$ cat src/rtl/pipeline_ctrl.sv
// Pipeline hazard controller: load-use stalls, branch flushes, instruction-memory
// wait handling, and saturating stall/flush performance counters.
module pipeline_ctrl #(
  parameter int REG_WIDTH    = 5,
  parameter int FLUSH_CYCLES = 1,
  parameter int CNT_WIDTH    = 16
) (
  input  logic                 i_Clock,
  input  logic                 i_Reset,
  input  logic [REG_WIDTH-1:0] i_IFID_RS1,
  input  logic [REG_WIDTH-1:0] i_IFID_RS2,
  input  logic [REG_WIDTH-1:0] i_IDEX_RD,
  input  logic                 i_IDEX_MemRead,
  input  logic                 i_BranchTaken,
  input  logic                 i_IMemReady,
  input  logic                 i_CntClear,
  output logic                 o_PCStall,
  output logic                 o_IFIDStall,
  output logic                 o_IFIDFlush,
  output logic                 o_IDEXFlush,
  output logic                 o_FetchAbort,
  output logic [1:0]           o_State,
  output logic [CNT_WIDTH-1:0] o_StallCount,
  output logic [CNT_WIDTH-1:0] o_FlushCount
);

  typedef enum logic [1:0] {
    S_RUN       = 2'd0,
    S_FLUSH     = 2'd1,
    S_IMEM_WAIT = 2'd2
  } state_t;

  localparam bit                   MULTI_FLUSH  = (FLUSH_CYCLES > 1);
  localparam logic [2:0]           FLUSH_RELOAD = 3'(FLUSH_CYCLES - 1);
  localparam logic [CNT_WIDTH-1:0] CNT_MAX      = '1;

  state_t                 r_state;
  state_t                 w_next_state;
  logic [2:0]             r_flush_cnt;
  logic [2:0]             w_next_flush_cnt;
  logic                   w_load_use;
  logic                   w_flush_event;
  logic [CNT_WIDTH-1:0]   r_stall_count;
  logic [CNT_WIDTH-1:0]   r_flush_count;

  assign w_load_use = i_IDEX_MemRead && (i_IDEX_RD != '0) &&
                      ((i_IDEX_RD == i_IFID_RS1) || (i_IDEX_RD == i_IFID_RS2));

  // NOTE: every signal written here gets a default first so no path leaves it
  // unassigned; a missing default would infer a latch.
  always_comb begin
    w_next_state     = r_state;
    w_next_flush_cnt = r_flush_cnt;
    w_flush_event    = 1'b0;
    o_PCStall        = 1'b0;
    o_IFIDStall      = 1'b0;
    o_IFIDFlush      = 1'b0;
    o_IDEXFlush      = 1'b0;
    o_FetchAbort     = 1'b0;

    if (!i_Reset) begin
      // A taken branch wins in every legal state; it always restarts the flush window.
      if (i_BranchTaken && (r_state != 2'd3)) begin
        o_IFIDFlush      = 1'b1;
        o_IDEXFlush      = 1'b1;
        o_FetchAbort     = (r_state == S_IMEM_WAIT);
        w_flush_event    = 1'b1;
        w_next_state     = MULTI_FLUSH ? S_FLUSH : S_RUN;
        w_next_flush_cnt = MULTI_FLUSH ? FLUSH_RELOAD : 3'd0;
      end else begin
        case (r_state)
          S_RUN: begin
            if (!i_IMemReady) begin
              o_PCStall    = 1'b1;
              o_IFIDFlush  = 1'b1;
              w_next_state = S_IMEM_WAIT;
            end else if (w_load_use) begin
              o_PCStall   = 1'b1;
              o_IFIDStall = 1'b1;
              o_IDEXFlush = 1'b1;
            end
          end
          S_FLUSH: begin
            o_IFIDFlush      = 1'b1;
            o_IDEXFlush      = 1'b1;
            w_next_flush_cnt = r_flush_cnt - 3'd1;
            if (r_flush_cnt == 3'd1) w_next_state = S_RUN;
          end
          S_IMEM_WAIT: begin
            if (i_IMemReady) begin
              w_next_state = S_RUN;
            end else begin
              o_PCStall   = 1'b1;
              o_IFIDFlush = 1'b1;
            end
          end
          default: begin
            w_next_state     = S_RUN;
            w_next_flush_cnt = 3'd0;
          end
        endcase
      end
    end
  end

  // NOTE: sequential state uses non-blocking assignments so all registers
  // update from the same pre-edge values.
  always_ff @(posedge i_Clock or posedge i_Reset) begin
    if (i_Reset) begin
      r_state     <= S_RUN;
      r_flush_cnt <= 3'd0;
    end else begin
      r_state     <= w_next_state;
      r_flush_cnt <= w_next_flush_cnt;
    end
  end

  always_ff @(posedge i_Clock or posedge i_Reset) begin
    if (i_Reset) begin
      r_stall_count <= '0;
      r_flush_count <= '0;
    end else if (i_CntClear) begin
      r_stall_count <= '0;
      r_flush_count <= '0;
    end else begin
      if (o_PCStall && (r_stall_count != CNT_MAX))
        r_stall_count <= r_stall_count + CNT_WIDTH'(1);
      if (w_flush_event && (r_flush_count != CNT_MAX))
        r_flush_count <= r_flush_count + CNT_WIDTH'(1);
    end
  end

  assign o_State      = r_state;
  assign o_StallCount = r_stall_count;
  assign o_FlushCount = r_flush_count;

endmodule

$ cat config.mk
export PLATFORM = ihp-sg13g2
export DESIGN_NAME = pipeline_ctrl
export DESIGN_NICKNAME = d
export VERILOG_FILES = /design/src/rtl/pipeline_ctrl.sv
export SDC_FILE = /design/constraint.sdc
export NUM_CORES = 1
export LEC_CHECK = 0
export BUFFER_PORTS_ARGS = -buffer_cell sg13g2_buf_2
export CELL_PAD_IN_SITES_DETAIL_PLACEMENT = 1
export CELL_PAD_IN_SITES_GLOBAL_PLACEMENT = 2
export CORE_ASPECT_RATIO = 1.75
export CORE_UTILIZATION = 37
export CTS_BUF_LIST = sg13g2_buf_4 sg13g2_buf_8
export CTS_CLUSTER_SIZE = 4
export DETAILED_ROUTE_END_ITERATION = 8
export GPL_TIMING_DRIVEN = 0
export PLACE_DENSITY_LB_ADDON = 0.1
export SLEW_MARGIN = 25
export SYNTH_ARGS = -nofsm -noshare
export SYNTH_HDL_FRONTEND = slang
export SYNTH_SLANG_ARGS = --single-unit
$ cat constraint.sdc
create_clock -name i_Clock -period 2.05 [get_ports i_Clock]
set_input_delay 0.41 -clock i_Clock [delete_from_list [all_inputs] [get_ports i_Clock]]
set_output_delay 0.41 -clock i_Clock [all_outputs]
set_load 0.1 [all_outputs]
# Word level (Yosys, flattened, before mapping)
# Index checks and enable logic that the tools add are counted.
# word_totals
regBits,37
output_inout_bits,39
wordCells,64
# op_classes
addsub,3
n_eq_ne,12
mux,31
bitwise_logic,1
n_reduce_logical,13
# op_table
operator,count
2-to-1 mux 16 bit,4
"adder 16 x 1 -> 16 bit, second input constant",2
"inequality test 16 bit, second input constant",2
2-to-1 mux 1 bit,17
equality test 5 bit,2
"inequality test 3 bit, second input constant",3
2-to-1 mux 2 bit,4
case mux 1 bit (2 select lines),3
case mux 2 bit (3 select lines),1
case mux 3 bit (2 select lines),1
logical AND 1 bit,5
nonzero test 5 bit,1
AND reduction 4 bit,1
nonzero test 2 bit,2
"equality test 3 x 1 -> 1 bit, second input constant",1
2-to-1 mux 3 bit,1
"subtractor 3 x 1 -> 3 bit, second input constant",1
"equality test 2 x 1 -> 1 bit, second input constant",1
"equality test 2 bit, second input constant",1
zero test 2 bit,1
"inequality test 2 x 1 -> 1 bit, second input constant",1
"inequality test 2 bit, second input constant",1
AND reduction 2 bit,1
OR reduction 2 bit,1
other kinds (2),2

# Depth between registers and ports, before layout
# Gate-level depths: netlist (run 1).
# logic_depth
ltp_word,11
depth_mapped,8

# Worst setup path before layout (run 1)
# Ideal clock, no wire load.
# synth_timing
path_type,in2out
from,in i_IDEX_RD[2]
to,out o_PCStall
arrival_ns,1.266
setup_slack_ns,0.374
stages,5
path_buffers,0
cell_sequence,xor2_1 > nor3_2 > a22oi_1 > o21ai_1 > and2_1
# synth_between
elab_chain_len,8
# synth_lines
item,line_no,text
"start, declared",12,"input logic [REG_WIDTH-1:0] i_IDEX_RD,"
equality test 5 bit / nonzero test 5 bit (equally long branches),"47, 46",
logical OR 1 bit / logical AND 1 bit (equally long branches),"47, 46",
logical AND 1 bit (*),46,assign w_load_use = i_IDEX_MemRead && (i_IDEX_RD != '0) &&
2-to-1 mux 1 bit (*),77,end else if (w_load_use) begin
2-to-1 mux 1 bit (*),73,if (!i_IMemReady) begin
case mux 1 bit (2 select lines) (*),71,case (r_state)
2-to-1 mux 1 bit (*),63,if (i_BranchTaken && (r_state != 2'd3)) begin
2-to-1 mux 1 bit (*),61,if (!i_Reset) begin
"end, declared",17,"output logic o_PCStall,"
# Mark *: on every way between the ends. The rest lies on a longest branch, timed or not.

# Final worst setup path (run 1)
# layout_timing
from,in i_IDEX_RD[4]
to,out o_PCStall
# The elaborated chain is that of the path after synthesis.

==> out/results.ini, run 1 <==
[die]
dieWidth_um = 110
coreArea_um2 = 9500
nWellTaps = 0
start_util_pct = 37.9
dieHeight_um = 165
dieArea_um2 = 18100
num_rows = 34
ios = 60

[placement]
dp_hpwl_um = 6580
place.gp.congestion = 0.520
placed_cell_area_um2 = 4190
place.port_buffers = 56
dp_slack_ns = 0.0946

[power_and_ir_drop]
peakVddDrop_mv = 2.39
power.switching_mw = 0.259
power.share.combinational_pct = 9.0
p_per_area_nw_per_um2 = 308
power_mw = 1.34
p_leak_nw = 310
pwr-share-seq_pct = 65.4
cell_internal_pwr_mw = 1.08
swShare_pct = 19.3
power_frac_clock_pct = 25.6

[clocking]
postCtsSetupRepairBufs = 0
ctsResizeCount = 0
cts_buffer_depth = 2
numCtsBuffers = 9
clock_latency_ns = 0.23
cts_sinks = 33
root_buffer = buf_4
cts_tree = built
postCtsHoldBufs = 0
clkTransAtPathRegs_ns = 0.04
cts_max_level = 3

[synthesis]
ys_types = 29
syn-mean-instance-area_um2 = 15.6
synthesis.instances = 231
syn-num-nets = 252
ys_warn_count = 1
yosysSeqAreaShare_pct = 45.0
synth_area_um2 = 3600
ys_ff_latch = 33

[timing]
setup_violations = 0
final_hold_viol_count = 0
whs_ns = 0.320
fmax_ghz = 0.548
grt_setup_unrepaired = no
maxSlewHeadroom_pct = 88.8
clock_skew_ns = 0.00790
finalCritPeriodShare_pct = 89.1
drv_fanout = 0
finalMaxSlewViolations = 0
fin_tns_setup_ns = 0
min_period_ns = 1.83
tightest_slew_ns = 0.281
layout_setup_ws_ns = 0.224

[critical_path]
cp-start-kind = input pin
worstPathRequired_ns = 1.64
crit_path_max_fanout = 4
slowest_stage = buf_2
path_buf_inv = 2
cpMostUsedCell = buf_2
max_stage_delay_ns = 0.22
worstPathArrival_ns = 1.42
cpLargestDelayFamily = compound AO/OA/AOI/OAI gates
end_kind = primary output
crit_path_start = i_IDEX_RD[4]
crit_chain = buf_2 > xor2_1 > nor3_2 > a22oi_1 > o21ai_1 > and2_1 > buf_2
worstSetupPathType = in2out
worst_r2r_startpoint = o_StallCount[10]

[run_status]
status = finished clean

[final_layout]
seq_area_um2 = 1620
fillCellCount = 695
mostFrequentLayoutCells = buf_2 (59), nor2_1 (35), dfrbpq_1 (33), inv_1 (25), buf_1 (18)
nNetsFinal = 331
design_area_um2 = 4360
syn_to_final_growth_pct = 21.2
n_antenna_cell = 0
multi_input_area_um2 = 1780
final_common_cell = buf_2
drive_above_1_share_pct = 22.9

[drt]
routed_wl_um = 8160
drc = 0
drtIter0Drc = 97
first_pass_iters = 4
vias = 1809
vias_per_cell = 5.74
ant_nets = 0
wl_per_cell_um = 25.9

[global_route]
grt_usage_pct = 6.65
grt.overflow.total = 0
grt_pass1_vias = 2006
grt-busiest-layer = Metal2
metal3_usage_pct = 9.03
grt_max_degree = 9
grtUsagemetal4_pct = 0
grt_pass1_wl_um = 13100
use_metal2_pct = 19.2
antenna_found_initial = 0

[min_path]
hp-class = reg2reg
worstHoldStart = o_StallCount[15]

[run]
maxCapViolCount = 0

[power groups by stage]
stage	Combinational [mW]	Sequential, mW	Clock, mW
after detailed placement	0.122	0.889	0
after global placement	0.115	0.889	0
final	0.120	0.878	0.343
after global routing	0.131	0.877	0.384
after floorplan	0.0629	0.905	0
after CTS	0.122	0.877	0.355
[per-layer routing]
| layer | share of wire [%] | routed length [um] |
|---|---|---|
| Metal5 | 0 | 0 |
| Metal4 | 0.44 | 36 |
| Metal3 | 39 | 3180 |
| Metal2 | 61 | 4950 |
[state kept, by name, indices dropped and copies added, names as in the netlist]
signal,count
o_FlushCount,16
o_StallCount,16
o_State,1
[logic make-up (layout without fill, tap and decap cells)]
| family | Yosys count | count (layout) | synth area share, % |
|---|---|---|---|
| buffers and inverters | 28 | 112 | 5.35 |
| AO/OA/AOI/OAI | 27 | 27 | 7.87 |
| other | 1 | 1 | 0.202 |
| AND/OR/NAND/NOR | 113 | 113 | 29.1 |
| XOR/XNOR | 21 | 21 | 8.48 |
| flip-flops | 33 | 33 | 45.0 |
| multiplexers | 8 | 8 | 4.04 |
[worst reg2reg max path, stage delays in order, from the launching register on]
cell and delay, ns:
dfrbpq_1 0.22, and4_1 0.14, and4_1 0.10, buf_2 0.10, nor2b_1 0.09, nor4_2 0.18, buf_1 0.21, nand4_1 0.16
mux2_1 0.16
[path summary, 6_finish.rpt]
| path | endpoint | slack [ns] | depth (start not counted) |
|---|---|---|---|
| min | o_StallCount[15] | 0.32 | 2 |
| max | o_PCStall | 0.22 | 7 |
| max reg2reg | o_StallCount[3] | 0.57 | 8 |
| min in group asynchronous | o_FlushCount[9] | 0.63 | 3 |
| max in group asynchronous | o_FlushCount[3] | 1.08 | 4 |
| min reg2reg | o_StallCount[15] | 0.32 | 2 |
[cell usage after synthesis]
cell type / n / area, um2
nor2_1: 35 / 254
nand2_1: 10 / 72.6
nor3_1: 6 / 54.4
nand3b_1: 1 / 12.7
nand2b_1: 1 / 9.07
nand3_1: 14 / 127
or2_1: 1 / 9.07
a21oi_1: 12 / 109
a221oi_1: 2 / 29.0
nor4_1: 5 / 54.4
nand4_1: 9 / 98.0
a21o_1: 7 / 88.9
xor2_1: 10 / 145
inv_1: 18 / 98.0
and4_1: 8 / 116
buf_1: 6 / 43.5
or3_1: 1 / 12.7
xnor2_1: 11 / 160
a22oi_1: 1 / 10.8
buf_8: 1 / 23.6
mux2_1: 8 / 145
o21ai_1: 5 / 45.4
nor2b_1: 13 / 118
dfrbpq_1: 33 / 1620
nor4_2: 1 / 21.8
and2_1: 6 / 54.4
tielo: 1 / 7.26
buf_2: 3 / 27.2
nor3_2: 2 / 32.7
[metrics by stage]
stage	util (%)	cells
global route	45.9	315
CTS	45.9	315
global placement	43.2	287
finish	45.9	315
floorplan	-	231
detailed placement	44.1	299
[cell type report]
| class | instances | share of cell area [%] |
|---|---|---|
| buffer | 10 | 2.16 |
| tie | 1 | 0.166 |
| clock inverter | 7 | 0.874 |
| sequential | 33 | 37.1 |
| multi-input combinational | 169 | 40.8 |
| timing repair buffer | 68 | 13.6 |
| clock buffer | 9 | 3.00 |
| inverter | 18 | 2.25 |
Note: power is estimated with default switching activity, not from simulation.
==> run 2: changes to the inputs <==
- CORE_UTILIZATION: 37 -> 36
- CTS_BUF_LIST: sg13g2_buf_4 sg13g2_buf_8 -> not set
==> run 2 against run 1 <==
Against the previous run:
- clock power shrank 1%
- global-route usage down 0.24 points
- non-clock buffer count did not move
- first-iteration DRC count fell by 40%
- maximum frequency about the same
- register-to-register slack got worse by 0.02 ns
- sequential power hardly changed
- sequential share of layout area unchanged
- sequential cell count unchanged
- utilization down 0.59 points
- critical path type unchanged
==> out/results.ini, run 2 (synthesized netlist as in run 1, its figures left out) <==
[run_status]
status = finished clean

[critical_path]
crit_path_max_fanout = 4  ; unchanged
reg2regPathDepth = 9  ; +1
critPathCapture = o_PCStall
r2r_setup_slack_ns = 0.55  ; -0.02 ns
end_kind = primary output
worstSetupPathType = in2out
crit_path_start = i_IDEX_RD[2]
cp-start-kind = input pin
regToRegEndpoint = o_StallCount[3]
worst_r2r_startpoint = o_StallCount[0]
worstPathArrival_ns = 1.42  ; about the same
worstPathRequired_ns = 1.64  ; about the same

[global_route]
grt_pass1_vias = 1917  ; -4.4%
grt_pass1_wl_um = 13100  ; -0.21%
grt_usage_pct = 6.41  ; -0.24 points
grt.overflow.total = 0  ; unchanged
grt_max_degree = 9  ; unchanged
antenna_found_initial = 0  ; unchanged

[placement]
place.gp.congestion = 0.532  ; +2.3%
dp_slack_ns = 0.121  ; +0.0264 ns
place.port_buffers = 56  ; unchanged
dp_hpwl_um = 6450  ; -1.9%
placed_cell_area_um2 = 4190  ; unchanged

[die]
nWellTaps = 0  ; unchanged
start_util_pct = 37.4  ; -0.49 points
dieWidth_um = 111  ; +0.94%
ios = 60  ; unchanged
coreArea_um2 = 9620  ; +1.3%
num_rows = 34  ; unchanged
dieHeight_um = 167  ; +1.1%
dieArea_um2 = 18500  ; +2.0%

[clocking]
cts_buffer_depth = 2  ; unchanged
clkTransAtPathRegs_ns = 0.04  ; about the same
root_buffer = buf_4
cts_sinks = 33  ; unchanged
ctsResizeCount = 0  ; unchanged
clock_latency_ns = 0.22  ; about the same
cts_max_level = 3  ; unchanged
cts_tree = built
postCtsSetupRepairBufs = 0  ; unchanged
postCtsHoldBufs = 0  ; unchanged
numCtsBuffers = 9  ; unchanged

[final_layout]
syn_to_final_growth_pct = 21.2  ; unchanged
fillCellCount = 715  ; +2.9%
n_antenna_cell = 0  ; unchanged
nNetsFinal = 331  ; unchanged
design_area_um2 = 4360  ; unchanged
drive_above_1_share_pct = 22.9  ; unchanged
final_common_cell = buf_2
mostFrequentLayoutCells = buf_2 (59), nor2_1 (35), dfrbpq_1 (33), inv_1 (25), buf_1 (18)

[min_path]
hp-class = reg2reg
worstHoldStart = o_StallCount[15]
holdPathStages = 2  ; unchanged

[run]
maxCapViolCount = 0  ; unchanged

[timing]
clock_skew_ns = 0.00394  ; -0.00396 ns
whs_ns = 0.319  ; -0.000743 ns
fmax_ghz = 0.547  ; about the same
finalCritPeriodShare_pct = 89.1  ; about the same
finalMaxSlewViolations = 0  ; unchanged
min_period_ns = 1.83  ; +0.00146 ns
drv_fanout = 0  ; unchanged
tightest_slew_ns = 0.275  ; -0.00554 ns
maxSlewHeadroom_pct = 89.0  ; +0.22 points
grt_setup_unrepaired = no
setup_violations = 0  ; unchanged
layout_setup_ws_ns = 0.222  ; -0.00146 ns
final_hold_viol_count = 0  ; unchanged
fin_tns_setup_ns = 0  ; unchanged

[drt]
first_pass_iters = 4  ; unchanged
drc = 0  ; unchanged
drtIter0Drc = 58  ; -40%
wl_per_cell_um = 25.8  ; -0.59%
vias_per_cell = 5.71  ; -0.61%
ant_nets = 0  ; unchanged
vias = 1798  ; -0.61%
routed_wl_um = 8110  ; -0.59%

[power_and_ir_drop]
p_per_area_nw_per_um2 = 307  ; -0.28%
peakVddDrop_mv = 1.75  ; -27%
power_mw = 1.34  ; -0.28%
p_leak_nw = 315  ; +1.7%

==> run 2: cell counts in the layout (fill, tap and decap cells not counted) <==
Identical to the previous run, type by type.
==> run 2: layout make-up <==
type	instances	area (um2)	share of cell area, %
Sequential cell	33	1620	37.1
Inverter	18	98.0	2.25
Buffer	10	94.3	2.16
Clock inverter	7	38.1	0.874
Clock buffer	9	131	3.00
Multi-Input combinational cell	169	1780	40.8
Tie cell	1	7.26	0.166
Timing Repair Buffer	68	595	13.6
==> run 2: layer usage <==
| layer | vias up | part of all wire, % | wire length [um] | global-route usage, % |
|---|---|---|---|---|
| Metal1 | 976 | - | - | - |
| Metal2 | 806 | 60 | 4860 | 17.8 |
| Metal3 | 16 | 40 | 3210 | 8.95 |
| Metal4 | 0 | 0.53 | 43 | 0 |
| Metal5 | - | 0 | 0 | 0 |
==> run 2: through the flow <==
step	utilization [%]	std cells
2_1_floorplan	-	231
3_3_place_gp	42.6	287
3_5_place_dp	43.6	299
4_1_cts	45.3	315
5_1_grt	45.3	315
6_report	45.3	315
==> run 2: worst min path at each step <==
stage | endpoint | slack, ns
after floorplan | o_State[1] | 0.51
after global placement | o_StallCount[15] | 0.30
after detailed placement | o_StallCount[15] | 0.31
after CTS | o_StallCount[15] | 0.32
after global routing | o_StallCount[15] | 0.34
final | o_StallCount[15] | 0.32
==> run 2: worst max-delay path, stage by stage <==
cell and delay (ns):
buf_2 0.08, xor2_1 0.11, nor3_2 0.12, a22oi_1 0.11, o21ai_1 0.21, and2_1 0.16, buf_2 0.22
==> run 2: power breakdown <==
group / internal, mW / switching (mW) / total [mW]
sequential: 0.874 / 0.00356 / 0.878
combinational: 0.0366 / 0.0835 / 0.120
clock: 0.171 / 0.168 / 0.339
==> run 3: changes to the inputs <==
- REMOVE_ABC_BUFFERS: not set -> 1
- SKIP_LAST_GASP: not set -> 1
==> run 3 against run 2 <==
Against the previous run:
- power is 0.12% lower
- sequential share of layout area increased by 0.47 points
- clock skew grew 0.0027 ns
- combinational power is essentially flat
- worst hold slack lost 0.013 ns
- non-clock buffer count fell by 5
- die area stayed put
- cell count down 1.6%
- sequential cell count is the same
==> out/results.ini, run 3 (synthesized netlist as in run 1, its figures left out) <==
[power_and_ir_drop]
swShare_pct = 19.1  ; +0.039 points
power.share.combinational_pct = 8.8  ; -0.2 points
cell_internal_pwr_mw = 1.08  ; -0.16%
peakVddDrop_mv = 3.42  ; +95%
pwr-share-seq_pct = 65.7  ; about the same
power_frac_clock_pct = 25.5  ; about the same
p_leak_nw = 320  ; +1.4%
power.switching_mw = 0.255  ; about the same
power_mw = 1.34  ; -0.12%
p_per_area_nw_per_um2 = 310  ; +1.1%

[drt]
vias_per_cell = 5.69  ; -0.37%
wl_per_cell_um = 26.0  ; +0.82%
routed_wl_um = 8050  ; -0.78%
vias = 1763  ; -1.9%
ant_nets = 0  ; unchanged
first_pass_iters = 4  ; unchanged
drc = 0  ; unchanged
drtIter0Drc = 72  ; +24%

[critical_path]
path_buf_inv = 3  ; +1
max_stage_delay_ns = 0.22  ; about the same
cpLargestDelayFamily = buffers and inverters
worst_r2r_startpoint = o_StallCount[0]
slowest_stage = buf_2
worstPathRequired_ns = 1.64  ; about the same
cp-start-kind = input pin
crit_path_start = i_IDEX_RD[1]
worstSetupPathType = in2out
end_kind = primary output
crit_chain = buf_2 > xor2_1 > nor3_2 > a22oi_1 > o21ai_1 > buf_1 > and2_1 > buf_2
worstPathArrival_ns = 1.50  ; +0.08 ns
crit_path_max_fanout = 5  ; +1
cpMostUsedCell = buf_2

[final_layout]
n_antenna_cell = 0  ; unchanged
multi_input_area_um2 = 1780  ; unchanged
syn_to_final_growth_pct = 19.7
drive_above_1_share_pct = 22.6  ; -0.28 points
utilization_pct = 44.7  ; -0.57 points
final_common_cell = buf_2
layout.cells.non_filler = 310  ; -1.6%
seq_area_um2 = 1620  ; unchanged
design_area_um2 = 4310  ; -1.2%
mostFrequentLayoutCells = buf_2 (58), nor2_1 (35), dfrbpq_1 (33), inv_1 (25), buf_1 (15)
fillCellCount = 703  ; -1.7%
nNetsFinal = 326  ; -1.5%

[global_route]
antenna_found_initial = 0  ; unchanged
grt_max_degree = 9  ; unchanged
grt_pass1_wl_um = 12800  ; -2.3%
grt.overflow.total = 0  ; unchanged
grt_usage_pct = 6.37  ; -0.044 points
grt_pass1_vias = 1886  ; -1.6%

[timing]
setup_violations = 0  ; unchanged
finalCritPeriodShare_pct = 93.3  ; +4.2 points
clock_skew_ns = 0.00661  ; +0.00267 ns
grt_setup_unrepaired = no
min_period_ns = 1.91  ; +0.0858 ns
fmax_ghz = 0.523  ; -4.5%
final_hold_viol_count = 0  ; unchanged
maxSlewHeadroom_pct = 88.0  ; -0.99 points
finalMaxSlewViolations = 0  ; unchanged
drv_fanout = 0  ; unchanged
tightest_slew_ns = 0.300  ; +0.0249 ns

[clocking]
postCtsHoldBufs = 0  ; unchanged
ctsResizeCount = 0  ; unchanged
root_buffer = buf_4
cts_max_level = 3  ; unchanged
cts_tree = built
cts_buffer_depth = 2  ; unchanged
numCtsBuffers = 9  ; unchanged
cts_sinks = 33  ; unchanged
clock_latency_ns = 0.22  ; about the same
postCtsSetupRepairBufs = 0  ; unchanged
clkTransAtPathRegs_ns = 0.04  ; about the same

[min_path]
hp-class = reg2reg
worstHoldStart = o_StallCount[15]

[placement]
place.port_buffers = 58  ; +3.6%
place.gp.congestion = 0.545  ; +2.5%
dp_cells = 294  ; -1.7%
placed_cell_area_um2 = 4140  ; -1.3%
dp_hpwl_um = 6510  ; +0.86%

[run]
maxCapViolCount = 0  ; unchanged

[die]
dieArea_um2 = 18500  ; unchanged
start_util_pct = 37.4  ; unchanged
coreArea_um2 = 9620  ; unchanged
ios = 60  ; unchanged
dieWidth_um = 111  ; unchanged
nWellTaps = 0  ; unchanged
num_rows = 34  ; unchanged
dieHeight_um = 167  ; unchanged

[run_status]
status = finished clean

## run 3: cell count changes in the layout (fill, tap and decap cells not counted), sizes merged
cell / change
buf: -5
## run 3: final timing paths
kind                       cells after the start  slack, ns               end
setup / recovery                               8       0.14         o_PCStall
hold / removal                                 2       0.31  o_StallCount[15]
setup reg to reg                               7       0.52   o_StallCount[6]
hold reg to reg                                2       0.31  o_StallCount[15]
max in group asynchronous                      5       0.85  o_FlushCount[12]
min in group asynchronous                      3       0.62        o_State[1]
## run 3: tightest hold or removal path: stages, from the launching register on
cell and delay [ns]:
dfrbpq_1 0.19, a21oi_1 0.05, nor2_1 0.03
## run 3: layout make-up
class	instances	area share, %
Tie cell	1	0.169
Sequential cell	33	37.5
Timing Repair Buffer	73	14.7
Multi-Input combinational cell	169	41.3
Clock inverter	7	0.885
Clock buffer	9	3.03
Inverter	18	2.28
## run 3: stage by stage
step                TNS [ns]  setup WS (ns)  hold WS, ns
floorplan                  0          0.132        0.463
global placement      -0.161         -0.161        0.306
detailed placement         0          0.133        0.304
CTS                        0          0.129        0.316
global route               0         0.0155        0.333
finish                     0          0.137        0.306
## run 3: layer usage
metal | vias up | wire [um] | track usage [%]
Metal3 | 13 | 3200 | 8.72
Metal5 | - | 0 | 0
Metal2 | 780 | 4810 | 17.9
Metal1 | 970 | - | -
Metal4 | 0 | 44 | 0
## run 3: power by group through the flow
stage / sequential (mW) / clock (mW) / combinational [mW]
after floorplan: 0.905 / 0 / 0.0540
after global placement: 0.889 / 0 / 0.112
after detailed placement: 0.889 / 0 / 0.119
after CTS: 0.878 / 0.351 / 0.120
after global routing: 0.877 / 0.379 / 0.129
final: 0.878 / 0.340 / 0.118
